The PDK used here is ASAP7 with modified .lib files: the timing, capacitance and power values were changed, while the .lef, .gds and wire RC files are unchanged. All results below are for the modified .lib, and differ from what the original PDK gives.

`config.mk`:
```
export PLATFORM = asap7
export DESIGN_NAME = cpu_step_ctrl
export DESIGN_NICKNAME = d
export VERILOG_FILES = /design/src/rtl/cpu_step_ctrl.sv
export SDC_FILE = /design/constraint.sdc
export NUM_CORES = 1
export LEC_CHECK = 0
export BC_NLDM_LIB_FILES = /design/modified/asap7sc7p5t_AO_RVT_FF_nldm_211120.lib /design/modified/asap7sc7p5t_INVBUF_RVT_FF_nldm_220122.lib /design/modified/asap7sc7p5t_OA_RVT_FF_nldm_211120.lib /design/modified/asap7sc7p5t_SIMPLE_RVT_FF_nldm_211120.lib /design/modified/asap7sc7p5t_SEQ_RVT_FF_nldm_220123.lib
export BUFFER_PORTS_ARGS = -buffer_cell BUFx2_ASAP7_75t_R
export CAP_MARGIN = 20
export CORE_ASPECT_RATIO = 0.75
export CORE_UTILIZATION = 30
export CORNER = BC
export CTS_BUF_LIST = BUFx8_ASAP7_75t_R
export DETAILED_ROUTE_END_ITERATION = 7
export GPL_TIMING_DRIVEN = 0
export REMOVE_ABC_BUFFERS = 1
export SYNTH_ARGS = -nofsm -noshare
export SYNTH_HDL_FRONTEND = slang
export SYNTH_SLANG_ARGS = --single-unit
```
`constraint.sdc`:
```
# times in ps, capacitances in fF
create_clock -name clk -period 1110 [get_ports clk]
set_clock_uncertainty 15 [all_clocks]
set_input_delay 222 -clock clk [delete_from_list [all_inputs] [get_ports clk]]
set_output_delay 222 -clock clk [all_outputs]
set_load 2 [all_outputs]
```
`src/rtl/cpu_step_ctrl.sv`:
```
// Run/halt/single-step controller that issues one-clk-wide cpu_en pulses.
// The board switches and the step button are synchronized and debounced here.
module cpu_step_ctrl #(
    parameter int DEBOUNCE_CYCLES = 1000000,
    parameter int FAST_DIV        = 2097152,
    parameter int SLOW_DIV        = 536870912
) (
    input  logic        clk,
    input  logic        rst,
    input  logic        btn_step,
    input  logic        sw_run,
    input  logic        sw_15,
    input  logic        halt_req,
    output logic        cpu_en,
    output logic [1:0]  state,
    output logic        halt_latched,
    output logic [15:0] step_cnt
);

    typedef enum logic [1:0] {
        ST_HALT = 2'b00,
        ST_RUN  = 2'b01,
        ST_STEP = 2'b10
    } state_t;

    localparam int              DB_W      = $clog2(DEBOUNCE_CYCLES + 1);
    localparam logic [DB_W-1:0] DB_LAST   = DB_W'(DEBOUNCE_CYCLES - 1);
    localparam logic [31:0]     FAST_LAST = 32'(FAST_DIV - 1);
    localparam logic [31:0]     SLOW_LAST = 32'(SLOW_DIV - 1);

    logic [2:0]      r_meta;
    logic [2:0]      r_sync;
    logic            w_btn_s;
    logic            w_run_s;
    logic            w_sw15_s;
    logic            w_sw15_chg;

    logic [DB_W-1:0] r_db_cnt;
    logic            r_db_level;
    logic            r_db_prev;
    logic            w_step_req;

    state_t          r_state;
    state_t          w_state_next;
    logic [31:0]     r_rate_cnt;
    logic [31:0]     w_rate_next;
    logic [31:0]     w_div_last;
    logic            w_cpu_en_next;
    logic            r_cpu_en;
    logic            r_halt_latched;
    logic [15:0]     r_step_cnt;

    // Bit order: {sw_15, sw_run, btn_step}
    always_ff @(posedge clk or posedge rst) begin
        if (rst) begin
            r_meta <= '0;
            r_sync <= '0;
        end else begin
            r_meta <= {sw_15, sw_run, btn_step};
            r_sync <= r_meta;
        end
    end

    assign w_btn_s    = r_sync[0];
    assign w_run_s    = r_sync[1];
    assign w_sw15_s   = r_sync[2];
    // True in the cycle before the synchronized speed select takes its new value
    assign w_sw15_chg = r_meta[2] ^ r_sync[2];

    always_ff @(posedge clk or posedge rst) begin
        if (rst) begin
            r_db_cnt   <= '0;
            r_db_level <= 1'b0;
            r_db_prev  <= 1'b0;
        end else begin
            r_db_prev <= r_db_level;
            if (w_btn_s == r_db_level) begin
                r_db_cnt <= '0;
            end else if (r_db_cnt == DB_LAST) begin
                r_db_level <= w_btn_s;
                r_db_cnt   <= '0;
            end else begin
                r_db_cnt <= r_db_cnt + DB_W'(1);
            end
        end
    end

    assign w_step_req = r_db_level & ~r_db_prev;

    always_comb begin
        w_state_next  = r_state;
        w_cpu_en_next = 1'b0;
        w_rate_next   = '0;
        w_div_last    = w_sw15_s ? SLOW_LAST : FAST_LAST;
        case (r_state)
            ST_HALT: begin
                if (w_run_s && !r_halt_latched && !halt_req) begin
                    w_state_next = ST_RUN;
                end else if (w_step_req) begin
                    w_state_next  = ST_STEP;
                    w_cpu_en_next = 1'b1;
                end
            end
            ST_RUN: begin
                // Leaving RUN also suppresses a pulse due this cycle
                if (!w_run_s || halt_req) begin
                    w_state_next = ST_HALT;
                end else begin
                    w_cpu_en_next = (r_rate_cnt == w_div_last);
                    if (w_sw15_chg || (r_rate_cnt == w_div_last)) begin
                        w_rate_next = '0;
                    end else begin
                        w_rate_next = r_rate_cnt + 32'd1;
                    end
                end
            end
            ST_STEP: w_state_next = ST_HALT;
            default: w_state_next = ST_HALT;
        endcase
    end

    always_ff @(posedge clk or posedge rst) begin
        if (rst) begin
            r_state    <= ST_HALT;
            r_cpu_en   <= 1'b0;
            r_rate_cnt <= '0;
        end else begin
            r_state    <= w_state_next;
            r_cpu_en   <= w_cpu_en_next;
            r_rate_cnt <= w_rate_next;
        end
    end

    always_ff @(posedge clk or posedge rst) begin
        if (rst) begin
            r_halt_latched <= 1'b0;
            r_step_cnt     <= '0;
        end else begin
            if (!w_run_s) begin
                r_halt_latched <= 1'b0;
            end else if ((r_state == ST_RUN) && halt_req) begin
                r_halt_latched <= 1'b1;
            end
            if (w_cpu_en_next && (r_step_cnt != 16'hFFFF)) begin
                r_step_cnt <= r_step_cnt + 16'd1;
            end
        end
    end

    assign cpu_en       = r_cpu_en;
    assign state        = r_state;
    assign halt_latched = r_halt_latched;
    assign step_cnt     = r_step_cnt;

endmodule
```
`asap7_excerpts/config.mk`:
```
# Some lines of asap7/config.mk
# The design's config.mk overrides what is set with ?=.
export DONT_USE_CELLS          = *x1p*_ASAP7* *xp*_ASAP7*
export DONT_USE_CELLS          += SDF* ICG*
export MIN_ROUTING_LAYER       ?= M2
export MIN_CLK_ROUTING_LAYER   ?= M4
export MAX_ROUTING_LAYER       ?= M7
```
`asap7_excerpts/tech.lef`:
```
# Some lines of asap7/lef/asap7_tech_1x_201209.lef
LAYER M2
  TYPE ROUTING ;
  DIRECTION HORIZONTAL ;
  WIDTH 0.018 ;
  PITCH 0.045 0.036 ;
END M2
LAYER M3
  TYPE ROUTING ;
  DIRECTION VERTICAL ;
  PITCH 0.036 ;
  WIDTH 0.018 ;
END M3
LAYER M4
  TYPE ROUTING ;
  DIRECTION HORIZONTAL ;
  PITCH 0.048 ;
  WIDTH 0.024 ;
END M4
LAYER M5
  TYPE ROUTING ;
  DIRECTION VERTICAL ;
  PITCH 0.048 ;
  WIDTH 0.024 ;
END M5
LAYER M6
  TYPE ROUTING ;
  DIRECTION HORIZONTAL ;
  PITCH 0.064 ;
  WIDTH 0.032 ;
END M6
LAYER M7
  TYPE ROUTING ;
  DIRECTION VERTICAL ;
  PITCH 0.064 ;
  WIDTH 0.032 ;
  TYPE ROUTING ;
  DIRECTION VERTICAL ;
END M7
# Some lines of asap7/lef/asap7sc7p5t_28_R_1x_220121a.lef
SITE asap7sc7p5t
  CLASS CORE ;
  SIZE 0.054 BY 0.270 ;
END asap7sc7p5t
```
`asap7_excerpts/setRC.tcl`:
```
# Some lines of asap7/setRC.tcl
# Resistance in kohm and capacitance in fF, per um of wire. Final timing uses extracted values instead.
set_layer_rc -layer M2 -resistance 4.62311E-02 -capacitance 1.84542E-01
set_layer_rc -layer M3 -resistance 3.63251E-02 -capacitance 1.53955E-01
set_layer_rc -layer M4 -resistance 2.03083E-02 -capacitance 1.89434E-01
set_layer_rc -layer M5 -resistance 1.93005E-02 -capacitance 1.71593E-01
set_layer_rc -layer M6 -resistance 1.18619E-02 -capacitance 1.76146E-01
set_layer_rc -layer M7 -resistance 1.25311E-02 -capacitance 1.47030E-01
set_wire_rc -signal -resistance 3.23151E-02 -capacitance 1.73323E-01
set_wire_rc -clock -resistance 5.13971E-02 -capacitance 1.44549E-01
```
`asap7_excerpts/modified/cells.lib`:
```
/* modified .lib (not the original values) */
/* Excerpt of the modified library that the flow read. Cells: for some kinds of gate, the type with
   the most instances after synthesis (run 1). Some cells of the worst setup path after layout (run
   1) are included. Some of that path's arcs have their delay table, with only the index points near
   the path's slews and loads. Further tables are examples, with their first few index points only.
   Units and nominal conditions, the same in each file, are given once. Other cells, attributes and
   tables are omitted. */
/* /design/modified/asap7sc7p5t_AO_RVT_FF_nldm_211120.lib (modified) */
library (asap7sc7p5t_AO_RVT_FF_nldm_211120) {
  delay_model : table_lookup;
  capacitive_load_unit (1,ff);
  leakage_power_unit : "1pW";
  time_unit : "1ps";
  voltage_unit : "1V";
  input_threshold_pct_fall : 50;
  input_threshold_pct_rise : 50;
  nom_voltage : 0.77;
  output_threshold_pct_fall : 50;
  output_threshold_pct_rise : 50;
  slew_lower_threshold_pct_fall : 10;
  slew_lower_threshold_pct_rise : 10;
  slew_upper_threshold_pct_fall : 90;
  slew_upper_threshold_pct_rise : 90;
  lu_table_template (delay_template_7x7_x1) {
    variable_1 : input_net_transition;
    variable_2 : total_output_net_capacitance;
  }
  cell (AOI21x1_ASAP7_75t_R) {
    area : 0.11664;
    leakage_power () {
      value : 46.0518;
    }
    pin (Y) {
      direction : output;
      function : "(!A1 * !B) + (!A2 * !B)";
      timing () {
        related_pin : "A2";
        timing_sense : negative_unate;
        timing_type : combinational;
        cell_rise (delay_template_7x7_x1) {
          index_1 ("10, 20, 40");
          index_2 ("0.72, 1.44");
          values ( \
            "9.30199, 11.3026", \
            "11.2196, 13.531", \
            "13.9781, 16.7783" \
          );
        }
      }
    }
    pin (A1) {
      direction : input;
      capacitance : 1.11581;
    }
    pin (A2) {
      direction : input;
      capacitance : 0.980793;
    }
    pin (B) {
      direction : input;
      capacitance : 1.11746;
    }
  }
}
/* /design/modified/asap7sc7p5t_INVBUF_RVT_FF_nldm_220122.lib (modified) */
library (asap7sc7p5t_INVBUF_RVT_FF_nldm_211120) {
  lu_table_template (delay_template_7x7_x1) {
    variable_1 : input_net_transition;
    variable_2 : total_output_net_capacitance;
  }
  cell (BUFx2_ASAP7_75t_R) {
    area : 0.0729;
    leakage_power () {
      value : 86.9786;
    }
    pin (Y) {
      direction : output;
      function : "A";
      timing () {
        related_pin : "A";
        timing_sense : positive_unate;
        timing_type : combinational;
        cell_rise (delay_template_7x7_x1) {
          index_1 ("5, 10, 20");
          index_2 ("1.44, 2.88");
          values ( \
            "15.6563, 18.4779", \
            "17.5375, 20.3519", \
            "20.8714, 23.6682" \
          );
        }
      }
    }
    pin (A) {
      direction : input;
      capacitance : 0.571272;
    }
  }
  cell (INVx1_ASAP7_75t_R) {
    area : 0.04374;
    leakage_power () {
      value : 22.179;
    }
    pin (Y) {
      direction : output;
      function : "!A";
      timing () {
        related_pin : "A";
        timing_sense : negative_unate;
        timing_type : combinational;
        cell_rise (delay_template_7x7_x1) {
          index_1 ("5, 10");
          index_2 ("0.72, 1.44");
          values ( \
            "4.68473, 6.46604", \
            "6.01789, 7.98289" \
          );
        }
      }
    }
    pin (A) {
      direction : input;
      capacitance : 0.663205;
    }
  }
}
/* /design/modified/asap7sc7p5t_OA_RVT_FF_nldm_211120.lib (modified) */
library (asap7sc7p5t_OA_RVT_FF_nldm_211120) {
  lu_table_template (delay_template_7x7_x1) {
    variable_1 : input_net_transition;
    variable_2 : total_output_net_capacitance;
  }
  cell (OAI21x1_ASAP7_75t_R) {
    area : 0.11664;
    leakage_power () {
      value : 77.8384;
    }
    pin (Y) {
      direction : output;
      function : "(!A1 * !A2) + (!B)";
      timing () {
        related_pin : "A1";
        timing_sense : negative_unate;
        timing_type : combinational;
        cell_rise (delay_template_7x7_x1) {
          index_1 ("5, 10, 20");
          index_2 ("0.72, 1.44");
          values ( \
            "12.1223, 15.1687", \
            "14.5159, 17.5145", \
            "18.5106, 22.2195" \
          );
        }
      }
    }
    pin (A1) {
      direction : input;
      capacitance : 1.36313;
    }
    pin (A2) {
      direction : input;
      capacitance : 1.18681;
    }
    pin (B) {
      direction : input;
      capacitance : 1.51678;
    }
  }
}
/* /design/modified/asap7sc7p5t_SIMPLE_RVT_FF_nldm_211120.lib (modified) */
library (asap7sc7p5t_SIMPLE_RVT_FF_nldm_250407) {
  lu_table_template (delay_template_7x7) {
    variable_1 : input_net_transition;
    variable_2 : total_output_net_capacitance;
  }
  power_lut_template (power_template_7x7) {
    variable_1 : input_transition_time;
    variable_2 : total_output_net_capacitance;
  }
  cell (AND3x1_ASAP7_75t_R) {
    area : 0.08748;
    cell_leakage_power : 57.3892;
    leakage_power () {
      value : 57.3892;
    }
    pin (Y) {
      direction : output;
      function : "(A * B * C)";
      timing () {
        related_pin : "A";
        timing_sense : positive_unate;
        timing_type : combinational;
        cell_rise (delay_template_7x7) {
          index_1 ("5, 10");
          index_2 ("0.72, 1.44");
          values ( \
            "17.1568, 19.9452", \
            "18.5246, 21.2975" \
          );
        }
      }
      internal_power () {
        related_pin : "C";
        rise_power (power_template_7x7) {
          index_1 ("5, 10");
          index_2 ("0.72, 1.44, 2.88");
          values ( \
            "0.568536, 0.583976, 0.602607", \
            "0.551772, 0.567045, 0.585734" \
          );
        }
      }
    }
    pin (A) {
      direction : input;
      capacitance : 0.646789;
    }
    pin (B) {
      direction : input;
      capacitance : 0.606323;
    }
    pin (C) {
      direction : input;
      capacitance : 0.638963;
    }
  }
  cell (NAND2x1_ASAP7_75t_R) {
    area : 0.08748;
    cell_leakage_power : 51.8462;
    leakage_power () {
      value : 51.8462;
    }
    pin (Y) {
      direction : output;
      function : "(!A) + (!B)";
      timing () {
        related_pin : "A";
        timing_sense : negative_unate;
        timing_type : combinational;
        cell_rise (delay_template_7x7) {
          index_1 ("5, 10");
          index_2 ("0.72, 1.44");
          values ( \
            "7.83249, 9.85477", \
            "9.48792, 11.5223" \
          );
        }
      }
      internal_power () {
        related_pin : "B";
        rise_power (power_template_7x7) {
          index_1 ("5, 10, 20");
          index_2 ("0.72, 1.44, 2.88");
          values ( \
            "0.220143, 0.240688, 0.259485", \
            "0.200784, 0.218608, 0.23934", \
            "0.193939, 0.204603, 0.218908" \
          );
        }
      }
    }
    pin (A) {
      direction : input;
      capacitance : 1.11135;
    }
    pin (B) {
      direction : input;
      capacitance : 1.11297;
    }
  }
  cell (NOR2x1_ASAP7_75t_R) {
    area : 0.08748;
    cell_leakage_power : 33.0285;
    leakage_power () {
      value : 33.0285;
    }
    pin (Y) {
      direction : output;
      function : "(!A * !B)";
      timing () {
        related_pin : "A";
        timing_sense : negative_unate;
        timing_type : combinational;
        cell_rise (delay_template_7x7) {
          index_1 ("5, 10, 20");
          index_2 ("0.72, 1.44");
          values ( \
            "7.2763, 9.30214", \
            "8.58328, 10.6738", \
            "10.2671, 12.7595" \
          );
        }
      }
    }
    pin (A) {
      direction : input;
      capacitance : 1.27464;
    }
    pin (B) {
      direction : input;
      capacitance : 1.2919;
    }
  }
  cell (OR3x1_ASAP7_75t_R) {
    area : 0.08748;
    cell_leakage_power : 69.8944;
    leakage_power () {
      value : 69.8944;
    }
    pin (Y) {
      direction : output;
      function : "(A) + (B) + (C)";
      timing () {
        related_pin : "A";
        timing_sense : positive_unate;
        timing_type : combinational;
        cell_fall (delay_template_7x7) {
          index_1 ("20, 40, 80");
          index_2 ("2.88, 5.76, 11.52");
          values ( \
            "48.2488, 60.5958, 83.4367", \
            "56.0151, 68.6123, 91.5805", \
            "67.2162, 79.8634, 103.195" \
          );
        }
      }
    }
    pin (A) {
      direction : input;
      capacitance : 0.653695;
    }
    pin (B) {
      direction : input;
      capacitance : 0.613187;
    }
    pin (C) {
      direction : input;
      capacitance : 0.646268;
    }
  }
  cell (OR4x1_ASAP7_75t_R) {
    area : 0.10206;
    pin (Y) {
      direction : output;
      function : "(A) + (B) + (C) + (D)";
      timing () {
        related_pin : "D";
        timing_sense : positive_unate;
        timing_type : combinational;
        cell_fall (delay_template_7x7) {
          index_1 ("20, 40, 80");
          index_2 ("1.44, 2.88, 5.76");
          values ( \
            "51.2057, 59.0577, 72.2649", \
            "55.2768, 63.2421, 76.562", \
            "61.0958, 69.2599, 82.8674" \
          );
        }
      }
    }
    pin (A) {
      direction : input;
      capacitance : 0.65693;
    }
    pin (B) {
      direction : input;
      capacitance : 0.613645;
    }
    pin (C) {
      direction : input;
      capacitance : 0.612334;
    }
    pin (D) {
      direction : input;
      capacitance : 0.630443;
    }
  }
  cell (OR4x2_ASAP7_75t_R) {
    area : 0.11664;
    pin (Y) {
      direction : output;
      function : "(A) + (B) + (C) + (D)";
      timing () {
        related_pin : "A";
        timing_sense : positive_unate;
        timing_type : combinational;
        cell_fall (delay_template_7x7) {
          index_1 ("40, 80");
          index_2 ("5.76, 11.52");
          values ( \
            "76.2605, 90.6074", \
            "91.2408, 105.854" \
          );
        }
      }
    }
    pin (A) {
      direction : input;
      capacitance : 0.656953;
    }
    pin (B) {
      direction : input;
      capacitance : 0.61397;
    }
    pin (C) {
      direction : input;
      capacitance : 0.611683;
    }
    pin (D) {
      direction : input;
      capacitance : 0.629715;
    }
  }
  cell (OR5x1_ASAP7_75t_R) {
    area : 0.11664;
    pin (Y) {
      direction : output;
      function : "(A) + (B) + (C) + (D) + (E)";
      timing () {
        related_pin : "D";
        timing_sense : positive_unate;
        timing_type : combinational;
        cell_fall (delay_template_7x7) {
          index_1 ("40, 80, 160");
          index_2 ("2.88, 5.76");
          values ( \
            "74.7606, 88.9773", \
            "81.6201, 96.2084", \
            "92.4931, 107.415" \
          );
        }
      }
      timing () {
        related_pin : "E";
        timing_sense : positive_unate;
        timing_type : combinational;
        cell_fall (delay_template_7x7) {
          index_1 ("20, 40, 80");
          index_2 ("1.44, 2.88, 5.76");
          values ( \
            "61.7366, 70.3459, 84.5105", \
            "65.732, 74.3502, 88.5676", \
            "70.9252, 79.8021, 94.2219" \
          );
        }
      }
    }
    pin (A) {
      direction : input;
      capacitance : 0.56734;
    }
    pin (B) {
      direction : input;
      capacitance : 0.522478;
    }
    pin (C) {
      direction : input;
      capacitance : 0.520474;
    }
    pin (D) {
      direction : input;
      capacitance : 0.52088;
    }
    pin (E) {
      direction : input;
      capacitance : 0.561649;
    }
  }
  cell (TIEHIx1_ASAP7_75t_R) {
    area : 0.04374;
    cell_leakage_power : 0.492962;
    leakage_power () {
      value : 0.492962;
    }
    pin (H) {
      direction : output;
      function : "1";
    }
  }
  cell (XNOR2x2_ASAP7_75t_R) {
    area : 0.16038;
    cell_leakage_power : 84.9008;
    leakage_power () {
      value : 84.9008;
    }
    pin (Y) {
      direction : output;
      function : "(A * B) + (!A * !B)";
      timing () {
        related_pin : "A";
        timing_sense : non_unate;
        timing_type : combinational;
        cell_rise (delay_template_7x7) {
          index_1 ("5, 10");
          index_2 ("1.44, 2.88, 5.76");
          values ( \
            "19.0765, 21.1625, 24.9076", \
            "20.1394, 22.2304, 25.9718" \
          );
        }
      }
    }
    pin (A) {
      direction : input;
      capacitance : 1.13635;
    }
    pin (B) {
      direction : input;
      capacitance : 1.06506;
    }
  }
}
/* /design/modified/asap7sc7p5t_SEQ_RVT_FF_nldm_220123.lib (modified) */
library (asap7sc7p5t_SEQ_RVT_FF_nldm_220123) {
  lu_table_template (delay_template_7x7) {
    variable_1 : input_net_transition;
    variable_2 : total_output_net_capacitance;
  }
  power_lut_template (passive_power_template_7x1) {
    variable_1 : input_transition_time;
  }
  cell (DFFASRHQNx1_ASAP7_75t_R) {
    area : 0.37908;
    leakage_power () {
      value : 114.403;
    }
    pin (QN) {
      direction : output;
      function : "IQN";
      timing () {
        related_pin : "CLK";
        timing_sense : non_unate;
        timing_type : rising_edge;
        cell_fall (delay_template_7x7) {
          index_1 ("5, 10, 20, 40");
          index_2 ("2.88, 5.76");
          values ( \
            "63.589, 76.6903", \
            "65.6805, 78.7779", \
            "69.4948, 82.5928", \
            "75.1219, 88.2305" \
          );
        }
      }
    }
    pin (CLK) {
      direction : input;
      capacitance : 0.644035;
      internal_power () {
        when : "(!D * !RESETN * !SETN * !QN)";
        rise_power (passive_power_template_7x1) {
          index_1 ("5, 10, 20");
          values ( \
            "0.344535, 0.33955, 0.334721" \
          );
        }
      }
    }
    pin (D) {
      direction : input;
      capacitance : 0.797989;
    }
    pin (RESETN) {
      direction : input;
      capacitance : 1.02772;
    }
    pin (SETN) {
      direction : input;
      capacitance : 1.49051;
    }
    ff (IQN,IQNN) {
      clear : "!SETN";
      clocked_on : "CLK";
      next_state : "!D";
      preset : "!RESETN";
    }
  }
}
```
(results with the modified .lib)
## After elaboration in Yosys (flattened, before gate mapping)

Cells that the tools add are included.

| word-level totals | value |
|---|---|
| output and inout bits | 20 |
| input bits | 6 |
| register bits | 80 |
| word-level logic and storage cells | 53 |

| cells by class | value |
|---|---|
| reduce and logical (&&, ||, !) cells | 12 |
| mux-type cells | 16 |
| add/subtract/negate cells | 3 |
| bitwise gates (word level) | 4 |
| equality and inequality tests | 8 |

Operators by type and width:

| kind | count |
|---|---|
| $mux W32 | 3 |
| $mux W20 | 2 |
| $add A32 B1 Y32 const B | 1 |
| $eq A32 B29 Y1 | 1 |
| $mux W29 | 1 |
| $add A20 B1 Y20 const B | 1 |
| $eq A20 B20 Y1 const B | 1 |
| $add A16 B1 Y16 const B | 1 |
| $ne A16 B16 Y1 const B | 1 |
| $mux W2 | 3 |
| $mux W1 | 5 |
| $logic_and A1 B1 Y1 | 4 |
| $pmux W2 S2 | 1 |
| $reduce_and A2 Y1 | 2 |
| $logic_not A1 Y1 | 3 |
| $ne A3 B3 Y1 const B | 1 |
| $eq A2 B1 Y1 const B | 1 |
| $logic_not A2 Y1 | 1 |
| $logic_or A1 B1 Y1 | 2 |
| $ne A2 B1 Y1 const B | 1 |
| $ne A2 B2 Y1 const B | 1 |
| $not A1 Y1 | 2 |
| $pmux W1 S2 | 1 |
| $and A1 B1 Y1 | 1 |
| other kinds (2) | 2 |

## Depth between registers and ports, before layout

Gate-level depths: netlist (run 1).

| depth | value |
|---|---|
| depth in word-level cells | 6 |
| gate-level depth with buffers | 8 |
| gate-level depth less buffers | 7 |

## Worst setup path after synthesis (run 1)

No wires, ideal clock.

| path | value |
|---|---|
| path type | input-to-reg |
| from | in halt_req |
| to | reg r_step_cnt[7], in the netlist step_cnt[7] |
| path slack | 616.6 ps |
| data arrival time | 458.4 ps |
| stages on the path | 6 |
| setup time | 19.9 ps |
| path buffers | 1 |
| required time | 1,075.1 ps |
| cell sequence | OR4x1 OR3x1 OA21x2 BUFx3 OR5x1 XNOR2x2 |

| between the ends | value |
|---|---|
| cells in the longest elaborated chain, start to end | 5 |
| elaborated cells between the ends (all ways) | 7 |
| those cells by class | mux: 3; reduce/logical: 4 |

RTL lines:

| what | line | text |
|---|---|---|
| start, declared | 13 | `input logic halt_req,` |
| $logic_not A1 Y1 | 97 | `if (w_run_s && !r_halt_latched && !halt_req) begin` |
| $logic_and A1 B1 Y1 | 97 |  |
| $mux W1 | 97 |  |
| $pmux W1 S2 (*) | 95 | `case (r_state)` |
| $logic_and A1 B1 Y1 (*) | 144 | `if (w_cpu_en_next && (r_step_cnt != 16'hFFFF)) begin` |
| end signal, assigned | 145 | `r_step_cnt <= r_step_cnt + 16'd1;` |
| end, declared | 51 | `logic [15:0] r_step_cnt;` |

Mark *: on every way between the ends. The rest lies on a longest branch, timed or not.
A chain may end at the register's enable or synchronous reset.

## Final worst setup path (run 1)

| path | value |
|---|---|
| from | reg r_rate_cnt[0] |
| to | reg r_rate_cnt[26] |

| between the ends | value |
|---|---|
| cells in the longest elaborated chain, start to end | 5 |
| elaborated cells between the ends (all ways) | 6 |
| those cells by class | add/sub: 1; eq/ne: 1; mux: 3; reduce/logical: 1 |

RTL lines:

| what | line | text |
|---|---|---|
| start, declared | 45 | `logic [31:0] r_rate_cnt;` |
| start signal, assigned | 130 | `r_rate_cnt <= w_rate_next;` |
| branches (longest 2 deep; another with $add A32 B1 Y32) | - |  |
| $mux W32 (*) | 110 | `if (w_sw15_chg \|\| (r_rate_cnt == w_div_last)) begin` |
| $mux W32 (*) | 106 | `if (!w_run_s \|\| halt_req) begin` |
| $mux W32 (*) | 95 |  |
| net w_rate_next[26] | 46 | `logic [31:0] w_rate_next;` |

Mark *: on every way through the listed nets, which the timed path passes.

## Use of the excerpt's cells after synthesis (run 1)

Cells by type:

| cell type | count | area of all instances (µm²) |
|---|---|---|
| DFFASRHQNx1 | 80 | 30.326 |
| AND3x1 | 39 | 3.412 |
| NAND2x1 | 33 | 2.887 |
| INVx1 | 33 | 1.443 |
| OR3x1 | 29 | 2.537 |
| OR4x1 | 17 | 1.735 |
| OAI21x1 | 14 | 1.633 |
| OR5x1 | 14 | 1.633 |
| XNOR2x2 | 12 | 1.925 |
| BUFx2 | 8 | 0.583 |
| NOR2x1 | 6 | 0.525 |
| AOI21x1 | 2 | 0.233 |
| OR4x2 | 1 | 0.117 |
| TIEHIx1 | 1 | 0.044 |
| types not in the excerpt (12) | 59 | 6.328 |
| total | 348 | 55.360 |

## Slew, load and delay along the final worst setup path (run 1)

Loads are pin plus wire capacitance. Wire resistance can move a delay away from a plain table lookup.

| launch | value |
|---|---|
| path type | reg-to-reg |
| clock arrival at the launching flip-flop | 50.2 ps |

Arcs:

| cell type | timing arc | edge in and out | wire delay to the input (ps) | slew at the input (ps) | fanout | output load (fF) | cell delay (ps) |
|---|---|---|---|---|---|---|---|
| DFFASRHQNx1 | CLK -> QN | rise -> fall | 0.0 | 16.6 | 5 | 4.76 | 76.6 |
| OR4x2 | A -> Y | fall -> fall | 0.2 | 51.5 | 7 | 5.90 | 80.5 |
| OR3x1 | A -> Y | fall -> fall | 1.1 | 41.5 | 11 | 9.78 | 84.3 |
| OR5x1 | D -> Y | fall -> fall | 1.0 | 92.6 | 4 | 4.01 | 88.7 |
| OR5x1 | E -> Y | fall -> fall | 0.4 | 51.0 | 3 | 2.99 | 76.1 |
| OR4x1 | D -> Y | fall -> fall | 0.6 | 40.4 | 2 | 1.83 | 57.4 |
| AOI21x1 | A2 -> Y | fall -> rise | 0.2 | 27.9 | 1 | 0.97 | 13.1 |

| end of the path | value |
|---|---|
| data arrival time | 530.6 ps |
| required time | 1,127.0 ps |
| path slack | 596.4 ps |

(results with the modified .lib)
==> results of run 1 <==
## where the power goes
part	internal (mW)	switching (mW)
logic	0.00355	0.00777
clock network	0.0448	0.0452
registers	0.0693	0.000978
## synthesized netlist by cell type (all sizes together)
cell and n:
AND5 2, XOR2 10, INV 33, OAI21 14, OR5 14, BUF 10, NOR2 6, AO21 2
AND3 40, OA211 3, OA21 7, AND4 3, AOI22 1, AND2 12, AOI21 2, OR4 18
OR2 15, NOR3 1, TIEHI 1, XNOR2 12, NAND2 33, OR3 29, DFFASRHQN 80
## layer usage
metal	up-vias	share of wire
M1	1329	-
M2	2012	0.44
M3	144	0.46
M4	24	0.076
M5	0	0.017
M6	0	0
M7	-	0
## layout make-up
type,count,area share
repair buffers,27,0.0379
well taps,86,0.0386
inverters,33,0.0224
tie cells,80,0.0538
clock buffers,9,0.0242
clock inverters,6,0.00628
flip-flops and latches,80,0.466
multi-input cells,224,0.350
## registers in the layout, indices dropped and copies added (netlist names)
name	flops
state	2
r_db_level	1
r_sync	3
halt_latched	1
r_db_cnt	20
cpu_en	1
r_db_prev	1
r_meta	3
step_cnt	16
r_rate_cnt	32
## cells by family after synthesis
logic type      Yosys count
flops                    80
simple gates            173
other cells               1
compound gates           29
xor+xnor                 22
buf+inv                  43
## path summary, 6_finish.rpt
kind,cells past startpoint,start,endpoint,slack (ps)
setup / recovery,6,r_rate_cnt[0]$_DFF_PP0_,r_rate_cnt[26]$_DFF_PP0_,596
hold / removal,1,r_meta[1]$_DFF_PP0_,r_sync[1]$_DFF_PP0_,25
setup reg to reg,6,r_rate_cnt[0]$_DFF_PP0_,r_rate_cnt[26]$_DFF_PP0_,596
hold reg to reg,1,r_meta[1]$_DFF_PP0_,r_sync[1]$_DFF_PP0_,25
max in group asynchronous,4,rst,step_cnt[10]$_DFFE_PP0P_,802
min in group asynchronous,2,rst,r_db_cnt[10]$_DFF_PP0_,164
## metrics by stage
step                instance area (µm²)  power [mW]
detailed placement                 63.0      0.0836
finish                             65.0       0.172
CTS                                65.0       0.173
global placement                   62.4      0.0827
floorplan                          58.1      0.0812
global route                       65.0       0.177
==> impl_metrics.toml, run 1 <==
[status]
outcome = "finished clean"

[finish]
final_util = 0.359
nets = 461
drive_gt1_frac = 0.222
antenna_cells = 0
fill_cells = 858
area_growth_pct = 17.5
fin_cells = 545
layout_common_cells = "80 x DFFASRHQNx1, 80 x TIEHIx1, 39 x AND3x1"
seq_area_um2 = 30.3
multi_input_area_um2 = 22.8

[synth]
syn_inst = 348
synth_top_area_frac = 0.548
ys_seq_area_frac = 0.548
yosys.area_share.xor_xnor = 0.0637
ys_ff_latch = 80
synth.largest_area_cell = "DFFASRHQNx1"
avgSynthCellArea_um2 = 0.159
synth_area_leaders = "DFFASRHQNx1 55%, AND3x1 6.2%, NAND2x1 5.2%, OR3x1 4.6%, XNOR2x2 3.5%"
synth_adder_area_share = 0
synthDistinctLibCells = 26
yosys.area_share.simple = 0.289
synth-warning-count = 1
synth_comb_area_leader = "simple AND/OR/NAND/NOR gates"
synth_compound_area_frac = 0.0587
syn_area_um2 = 55.4

[critical_path]
worstPathMaxFanout = 11
critPathMaxStageDelay_ps = 89
required_ps = 1127
path_buf_inv = 0
path_delay_family = "simple AND/OR/NAND/NOR gates"
path_cells = "OR4x2, OR3x1, OR5x1, OR5x1, OR4x1, AOI21x1"
endpoint_kind = "flop"
cp_slowest_cell = "OR5x1"
arrival_ps = 531
cp_common_cell = "OR5x1"
crit_type = "flop to flop"
startpoint_type = "flop"

[cts]
cts_buffers = 9
htreeDepth = 3
cts_hold_buf = 0
clock_path_buffers = 2
cts.sinks = 80
tritoncts = "done"
clk_latency_ps = 51
postCtsSetupBuffers = 0
clk_pin_slew_worst_paths_ps = 17
ctsResizeCount = 0
cts_root_buffer = "BUFx8"

[floorplan]
die_h_um = 13.8
fp.coreArea_um2 = 181
row_count = 43
die_x_um = 17.7
start_util = 0.306
io_pins = 26
die_area_um2 = 243

[sta]
timing.setup.tns_ps = 0
rsz0062_at_grt = "no"
timing.slew.headroom = 0.586
fin_ws_ps = 596
timing.final.crit_share = 0.463
holdWs_ps = 24.7
tightest_slew_ps = 133
period_minus_slack_ps = 514
report.final.setup_viol = 0
hold_viol = 0
max_freq_mhz = 1950
slew_viol_final = 0

[grt]
grt_pass1_vias = 3242
grt_use_total = 0.0453
gr-usage-m2 = 0.109
use_m4 = 0.0213
grt_overflow = 0
grt_use_m3 = 0.0846
grt_pass1_wl_um = 1490
grt_max_degree = 35
grt_busiest_layer = "M2"

[pwr]
p_leak_nw = 22.6
peakVddDrop_mv = 1.24
p_per_area_nw_per_um2 = 2640

[min_path]
hold_path_class = "flop to flop"

[detailed_routing]
drt-total-wl_um = 884
wire_per_inst_um = 1.62
drt_pass1_iterations = 4
drc = 0
drt-m2-wl_um = 391
dr_wl_m4_um = 67
via_count = 3509
first_iter_violations = 78
m3_length_um = 411
via_per_inst = 6.44
antenna_left = 0

[placed_design]
gp_congestion = 0.530
hpwlAfterDp_um = 631
post-place-ws_ps = 583
port_buffers = 25
dp.cells = 530

[run]
max_cap_violations = 0
Note: power is estimated with default switching activity, not from simulation.
==> run 2: changes to the inputs <==
==> constraint.sdc (replaced) <==
# times in ps, capacitances in fF
create_clock -name clk -period 490 [get_ports clk]
set_clock_uncertainty 15 [all_clocks]
set_input_delay 98 -clock clk [delete_from_list [all_inputs] [get_ports clk]]
set_output_delay 98 -clock clk [all_outputs]
set_load 2 [all_outputs]
(results with the modified .lib)
==> impl_metrics.toml, run 2 (synthesis results as in run 1) <==
[pwr]
peakVddDrop_mv = 2.80
combPwrFrac = 0.066
clock_power_share = 0.524
p_sw_frac = 0.314
seq_power_share = 0.409
switchingPower_mw = 0.122
intPower_mw = 0.267
p_per_area_nw_per_um2 = 5960
p_leak_nw = 23.1

[placed_design]
dp.cells = 530
hpwlAfterDp_um = 631
gp_congestion = 0.530
port_buffers = 25
place_area_um2 = 63.0

[critical_path]
crit_type = "flop to flop"
cp_slowest_cell = "OR5x1"
r2r_cells = 6
path_buf_inv = 0
critPathMaxStageDelay_ps = 77
worstPathMaxFanout = 7
path_cells = "OR4x2, OR3x2, OR5x1, OR5x1, OR4x1, AOI21x1"
required_ps = 507
endpoint_kind = "flop"
r2r_end = "r_rate_cnt[26]$_DFF_PP0_"
arrival_ps = 488
path_delay_family = "simple AND/OR/NAND/NOR gates"
rr_startpoint = "r_rate_cnt[0]$_DFF_PP0_"
r2r_setup_slack_ps = 19
cp_common_cell = "OR5x1"
startpoint_type = "flop"

[finish]
area_growth_pct = 17.9
fin_cells = 547
antenna_cells = 0
fill_cells = 856
final_util = 0.360
layout_common_cells = "80 x DFFASRHQNx1, 80 x TIEHIx1, 39 x AND3x1"
largest_register = "r_rate_cnt"
nets = 463
fin_area_um2 = 65.3
largest_reg_flops = 32
drive_gt1_frac = 0.228

[floorplan]
die_h_um = 13.8
die_x_um = 17.7
die_area_um2 = 243
start_util = 0.306
row_count = 43
fp.coreArea_um2 = 181
io_pins = 26

[status]
outcome = "finished clean"

[detailed_routing]
drc = 0
via_per_inst = 6.45
drt-total-wl_um = 894
drt_pass1_iterations = 3
first_iter_violations = 77
antenna_left = 0
via_count = 3529
wire_per_inst_um = 1.63

[sta]
timing.setup.tns_ps = 0
timing.final.crit_share = 0.961
period_minus_slack_ps = 471
slew_viol_final = 0
max_freq_mhz = 2120
report.final.setup_viol = 0
timing.slew.headroom = 0.577
rsz0062_at_grt = "no"
hold_viol = 0
tightest_slew_ps = 135

[grt]
grt_use_total = 0.0457
grt_overflow = 0
grt_max_degree = 35
grt_pass1_wl_um = 1510
grt_pass1_vias = 3265

[min_path]
hold_path_class = "flop to flop"
min_from = "r_meta[1]$_DFF_PP0_"
holdPathEnd = "r_sync[1]$_DFF_PP0_"
whs_path_depth = 1

[run]
max_cap_violations = 0

[cts]
cts_root_buffer = "BUFx8"
cts_buffers = 9
clk_latency_ps = 51
clk_pin_slew_worst_paths_ps = 17
cts.sinks = 80
cts_hold_buf = 0
tritoncts = "done"
clock_path_buffers = 2
htreeDepth = 3
[run 2: cell count changes in the layout (fill, tap and decap cells not counted), sizes merged]
cell,delta
BUF,+2
[run 2: how the worst max path moves through the flow]
stage,to,cells after the start,startpoint,slack [ps]
final,r_rate_cnt[26]$_DFF_PP0_,6,r_rate_cnt[0]$_DFF_PP0_,19
after global routing,r_rate_cnt[24]$_DFF_PP0_,6,r_rate_cnt[0]$_DFF_PP0_,12
after CTS,r_rate_cnt[26]$_DFF_PP0_,6,r_rate_cnt[0]$_DFF_PP0_,20
after detailed placement,r_rate_cnt[26]$_DFF_PP0_,6,r_rate_cnt[0]$_DFF_PP0_,-18
after global placement,r_rate_cnt[26]$_DFF_PP0_,6,r_rate_cnt[0]$_DFF_PP0_,-17
after floorplan,r_rate_cnt[26]$_DFF_PP0_,6,r_rate_cnt[0]$_DFF_PP0_,13
[run 2: what timing repair did]
item,CTS,global route
endpoints found under the setup margin,3,0
setup buffers,2,0
gates resized for setup,1,0
[run 2: per-stage QoR]
| step | power [mW] | hold WS [ps] | setup slack (ps) |
|---|---|---|---|
| 6_report | 0.389 | 24.8 | 18.9 |
| 5_1_grt | 0.401 | 25.0 | 12.0 |
| 4_1_cts | 0.392 | 24.9 | 19.8 |
| 3_5_place_dp | 0.189 | 26.3 | -17.8 |
| 3_3_place_gp | 0.187 | 26.0 | -16.8 |
| 2_1_floorplan | 0.184 | 25.4 | 13.4 |
[run 2: power groups by stage]
stage | clock (mW) | sequential (mW) | combinational, mW
6_report | 0.204 | 0.159 | 0.0257
3_3_place_gp | 0 | 0.164 | 0.0229
4_1_cts | 0.208 | 0.159 | 0.0257
2_1_floorplan | 0 | 0.164 | 0.0199
5_1_grt | 0.214 | 0.159 | 0.0274
3_5_place_dp | 0 | 0.164 | 0.0256
[run 2: final cells by class]
type                    count  area, µm²  share of cell area
well taps                  86       2.51              0.0384
repair buffers             29       2.70              0.0413
multi-input cells         224       22.8               0.349
flip-flops and latches     80       30.3               0.465
clock buffers               9       1.57              0.0241
inverters                  33       1.46              0.0223
tie cells                  80       3.50              0.0536
clock inverters             6      0.408             0.00625
[run 2: worst register-to-register path, stage delays in order, from the launching register on]
cell and delay (ps):
DFFASRHQNx1 76, OR4x2 77, OR3x2 59, OR5x1 78, OR5x1 77, OR4x1 58, AOI21x1 13
[run 2: layer usage]
layer / track usage / part of all wire / routed length, µm
M4: 0.0213 / 0.069 / 62
M6: 0 / 0 / 0
M7: 0 / 0 / 0
M2: 0.110 / 0.44 / 394
M5: 0.00730 / 0.016 / 14
M3: 0.0858 / 0.47 / 422
==> run 3: changes to the inputs <==
--- a/config.mk
+++ b/config.mk
@@ -8,12 +8,15 @@
 export BC_NLDM_LIB_FILES = /design/modified/asap7sc7p5t_AO_RVT_FF_nldm_211120.lib /design/modified/asap7sc7p5t_INVBUF_RVT_FF_nldm_220122.lib /design/modified/asap7sc7p5t_OA_RVT_FF_nldm_211120.lib /design/modified/asap7sc7p5t_SIMPLE_RVT_FF_nldm_211120.lib /design/modified/asap7sc7p5t_SEQ_RVT_FF_nldm_220123.lib
 export BUFFER_PORTS_ARGS = -buffer_cell BUFx2_ASAP7_75t_R
 export CAP_MARGIN = 20
+export CELL_PAD_IN_SITES_DETAIL_PLACEMENT = 1
+export CELL_PAD_IN_SITES_GLOBAL_PLACEMENT = 2
 export CORE_ASPECT_RATIO = 0.75
 export CORE_UTILIZATION = 30
 export CORNER = BC
 export CTS_BUF_LIST = BUFx8_ASAP7_75t_R
 export DETAILED_ROUTE_END_ITERATION = 7
 export GPL_TIMING_DRIVEN = 0
+export PLACE_DENSITY_LB_ADDON = 0.1
 export REMOVE_ABC_BUFFERS = 1
 export SYNTH_ARGS = -nofsm -noshare
 export SYNTH_HDL_FRONTEND = slang
(results with the modified .lib)
==> impl_metrics.toml, run 3 (synthesis results as in run 1) <==
[status]
outcome = "finished clean"

[run]
max_cap_violations = 0

[cts]
cts_hold_buf = 0
clk_latency_ps = 53
tritoncts = "done"
cts_root_buffer = "BUFx8"
clock_path_buffers = 2
cts.sinks = 80
htreeDepth = 3
clk_pin_slew_worst_paths_ps = 19
cts_buffers = 9

[critical_path]
path_delay_family = "simple AND/OR/NAND/NOR gates"
cp_common_cell = "OR5x1"
startpoint_type = "flop"
required_ps = 509
endpoint_kind = "flop"
worstPathMaxFanout = 7
path_buf_inv = 0
critPathMaxStageDelay_ps = 78
arrival_ps = 496
critPathLaunch = "r_rate_cnt[0]$_DFF_PP0_"
cp_slowest_cell = "OR5x1"
rr_startpoint = "r_rate_cnt[0]$_DFF_PP0_"
path_cells = "OR4x2, OR3x2, OR5x1, OR5x1, OR4x1, AOI21x1"
crit_type = "flop to flop"

[floorplan]
fp.coreArea_um2 = 181
die_x_um = 17.7
row_count = 43
start_util = 0.306
io_pins = 26
die_h_um = 13.8
die_area_um2 = 243

[sta]
slew_viol_final = 0
max_freq_mhz = 2100
hold_viol = 0
report.final.setup_viol = 0
timing.final.crit_share = 0.973
rsz0062_at_grt = "no"
tightest_slew_ps = 143
fin_ws_ps = 13.2
holdWs_ps = 24.7
timing.slew.headroom = 0.553
period_minus_slack_ps = 477

[grt]
grt_pass1_wl_um = 1690
grt_max_degree = 36
grt_pass1_vias = 3415
grt_overflow = 0
grt_use_total = 0.0535

[detailed_routing]
via_count = 3568
dr_wl_m4_um = 56
drc = 0
m3_length_um = 492
antenna_left = 0
wire_per_inst_um = 1.87
drt-m2-wl_um = 462
first_iter_violations = 92
drt_pass1_iterations = 3
via_per_inst = 6.49
drt-total-wl_um = 1030

[finish]
area_growth_pct = 18.9
largest_register = "r_rate_cnt"
antenna_cells = 0
largest_reg_flops = 32
layout_common_cells = "80 x DFFASRHQNx1, 80 x TIEHIx1, 39 x AND3x1"
final_util = 0.363
fill_cells = 1014
drive_gt1_frac = 0.235
nets = 465

[pwr]
p_leak_nw = 23.5
combPwrFrac = 0.065
p_per_area_nw_per_um2 = 6090
intPower_mw = 0.270
p_sw_frac = 0.326
switchingPower_mw = 0.131
peakVddDrop_mv = 2.55
seq_power_share = 0.397
finalPower_mw = 0.401
clock_power_share = 0.538

[placed_design]
gp_congestion = 0.517
post-place-ws_ps = -21.9
hpwlAfterDp_um = 714
port_buffers = 25

[min_path]
hold_path_class = "input pin to flop"
min_from = "btn_step"
## run 3: area by class of cell
type,count,area [µm²],share of cell area
clock inverters,7,0.758,0.0115
well taps,86,2.51,0.0381
multi-input cells,224,22.8,0.347
repair buffers,31,2.87,0.0437
tie cells,80,3.50,0.0532
clock buffers,9,1.57,0.0239
flip-flops and latches,80,30.3,0.461
inverters,33,1.46,0.0222
## run 3: path summary, 6_finish.rpt
path | slack [ps] | end | cells after the start
worst max-delay path | 13 | r_rate_cnt[26]$_DFF_PP0_ | 6
worst min-delay path | 25 | r_meta[0]$_DFF_PP0_ | 1
worst max register to register | 13 | r_rate_cnt[26]$_DFF_PP0_ | 6
worst min register to register | 27 | r_sync[1]$_DFF_PP0_ | 1
max in group asynchronous | 343 | step_cnt[0]$_DFFE_PP0P_ | 3
min in group asynchronous | 37 | r_db_cnt[15]$_DFF_PP0_ | 2
## run 3: layer usage
layer	up-vias	track usage	share of wire
M6	0	0	0
M7	-	0	0
M4	23	0.0248	0.054
M5	0	0.0141	0.017
M2	2110	0.125	0.45
M1	1338	-	-
M3	97	0.0998	0.48
## run 3: per-stage QoR
stage | TNS (ps) | area [µm²] | instances
floorplan | 0 | 58.1 | 417
global placement | -46.1 | 62.4 | 528
detailed placement | -42.1 | 63.0 | 530
CTS | 0 | 65.8 | 550
global route | 0 | 65.8 | 550
finish | 0 | 65.8 | 550
## run 3: repair_timing
action,CTS,global route
gates resized for setup,1,0
setup buffers,4,0
endpoints found under the setup margin,3,0
## run 3: power groups by stage
stage	sequential, mW	clock, mW	combinational [mW]
4_1_cts	0.159	0.221	0.0262
3_3_place_gp	0.165	0	0.0234
2_1_floorplan	0.164	0	0.0199
3_5_place_dp	0.164	0	0.0261
5_1_grt	0.159	0.229	0.0278
6_report	0.159	0.215	0.0260
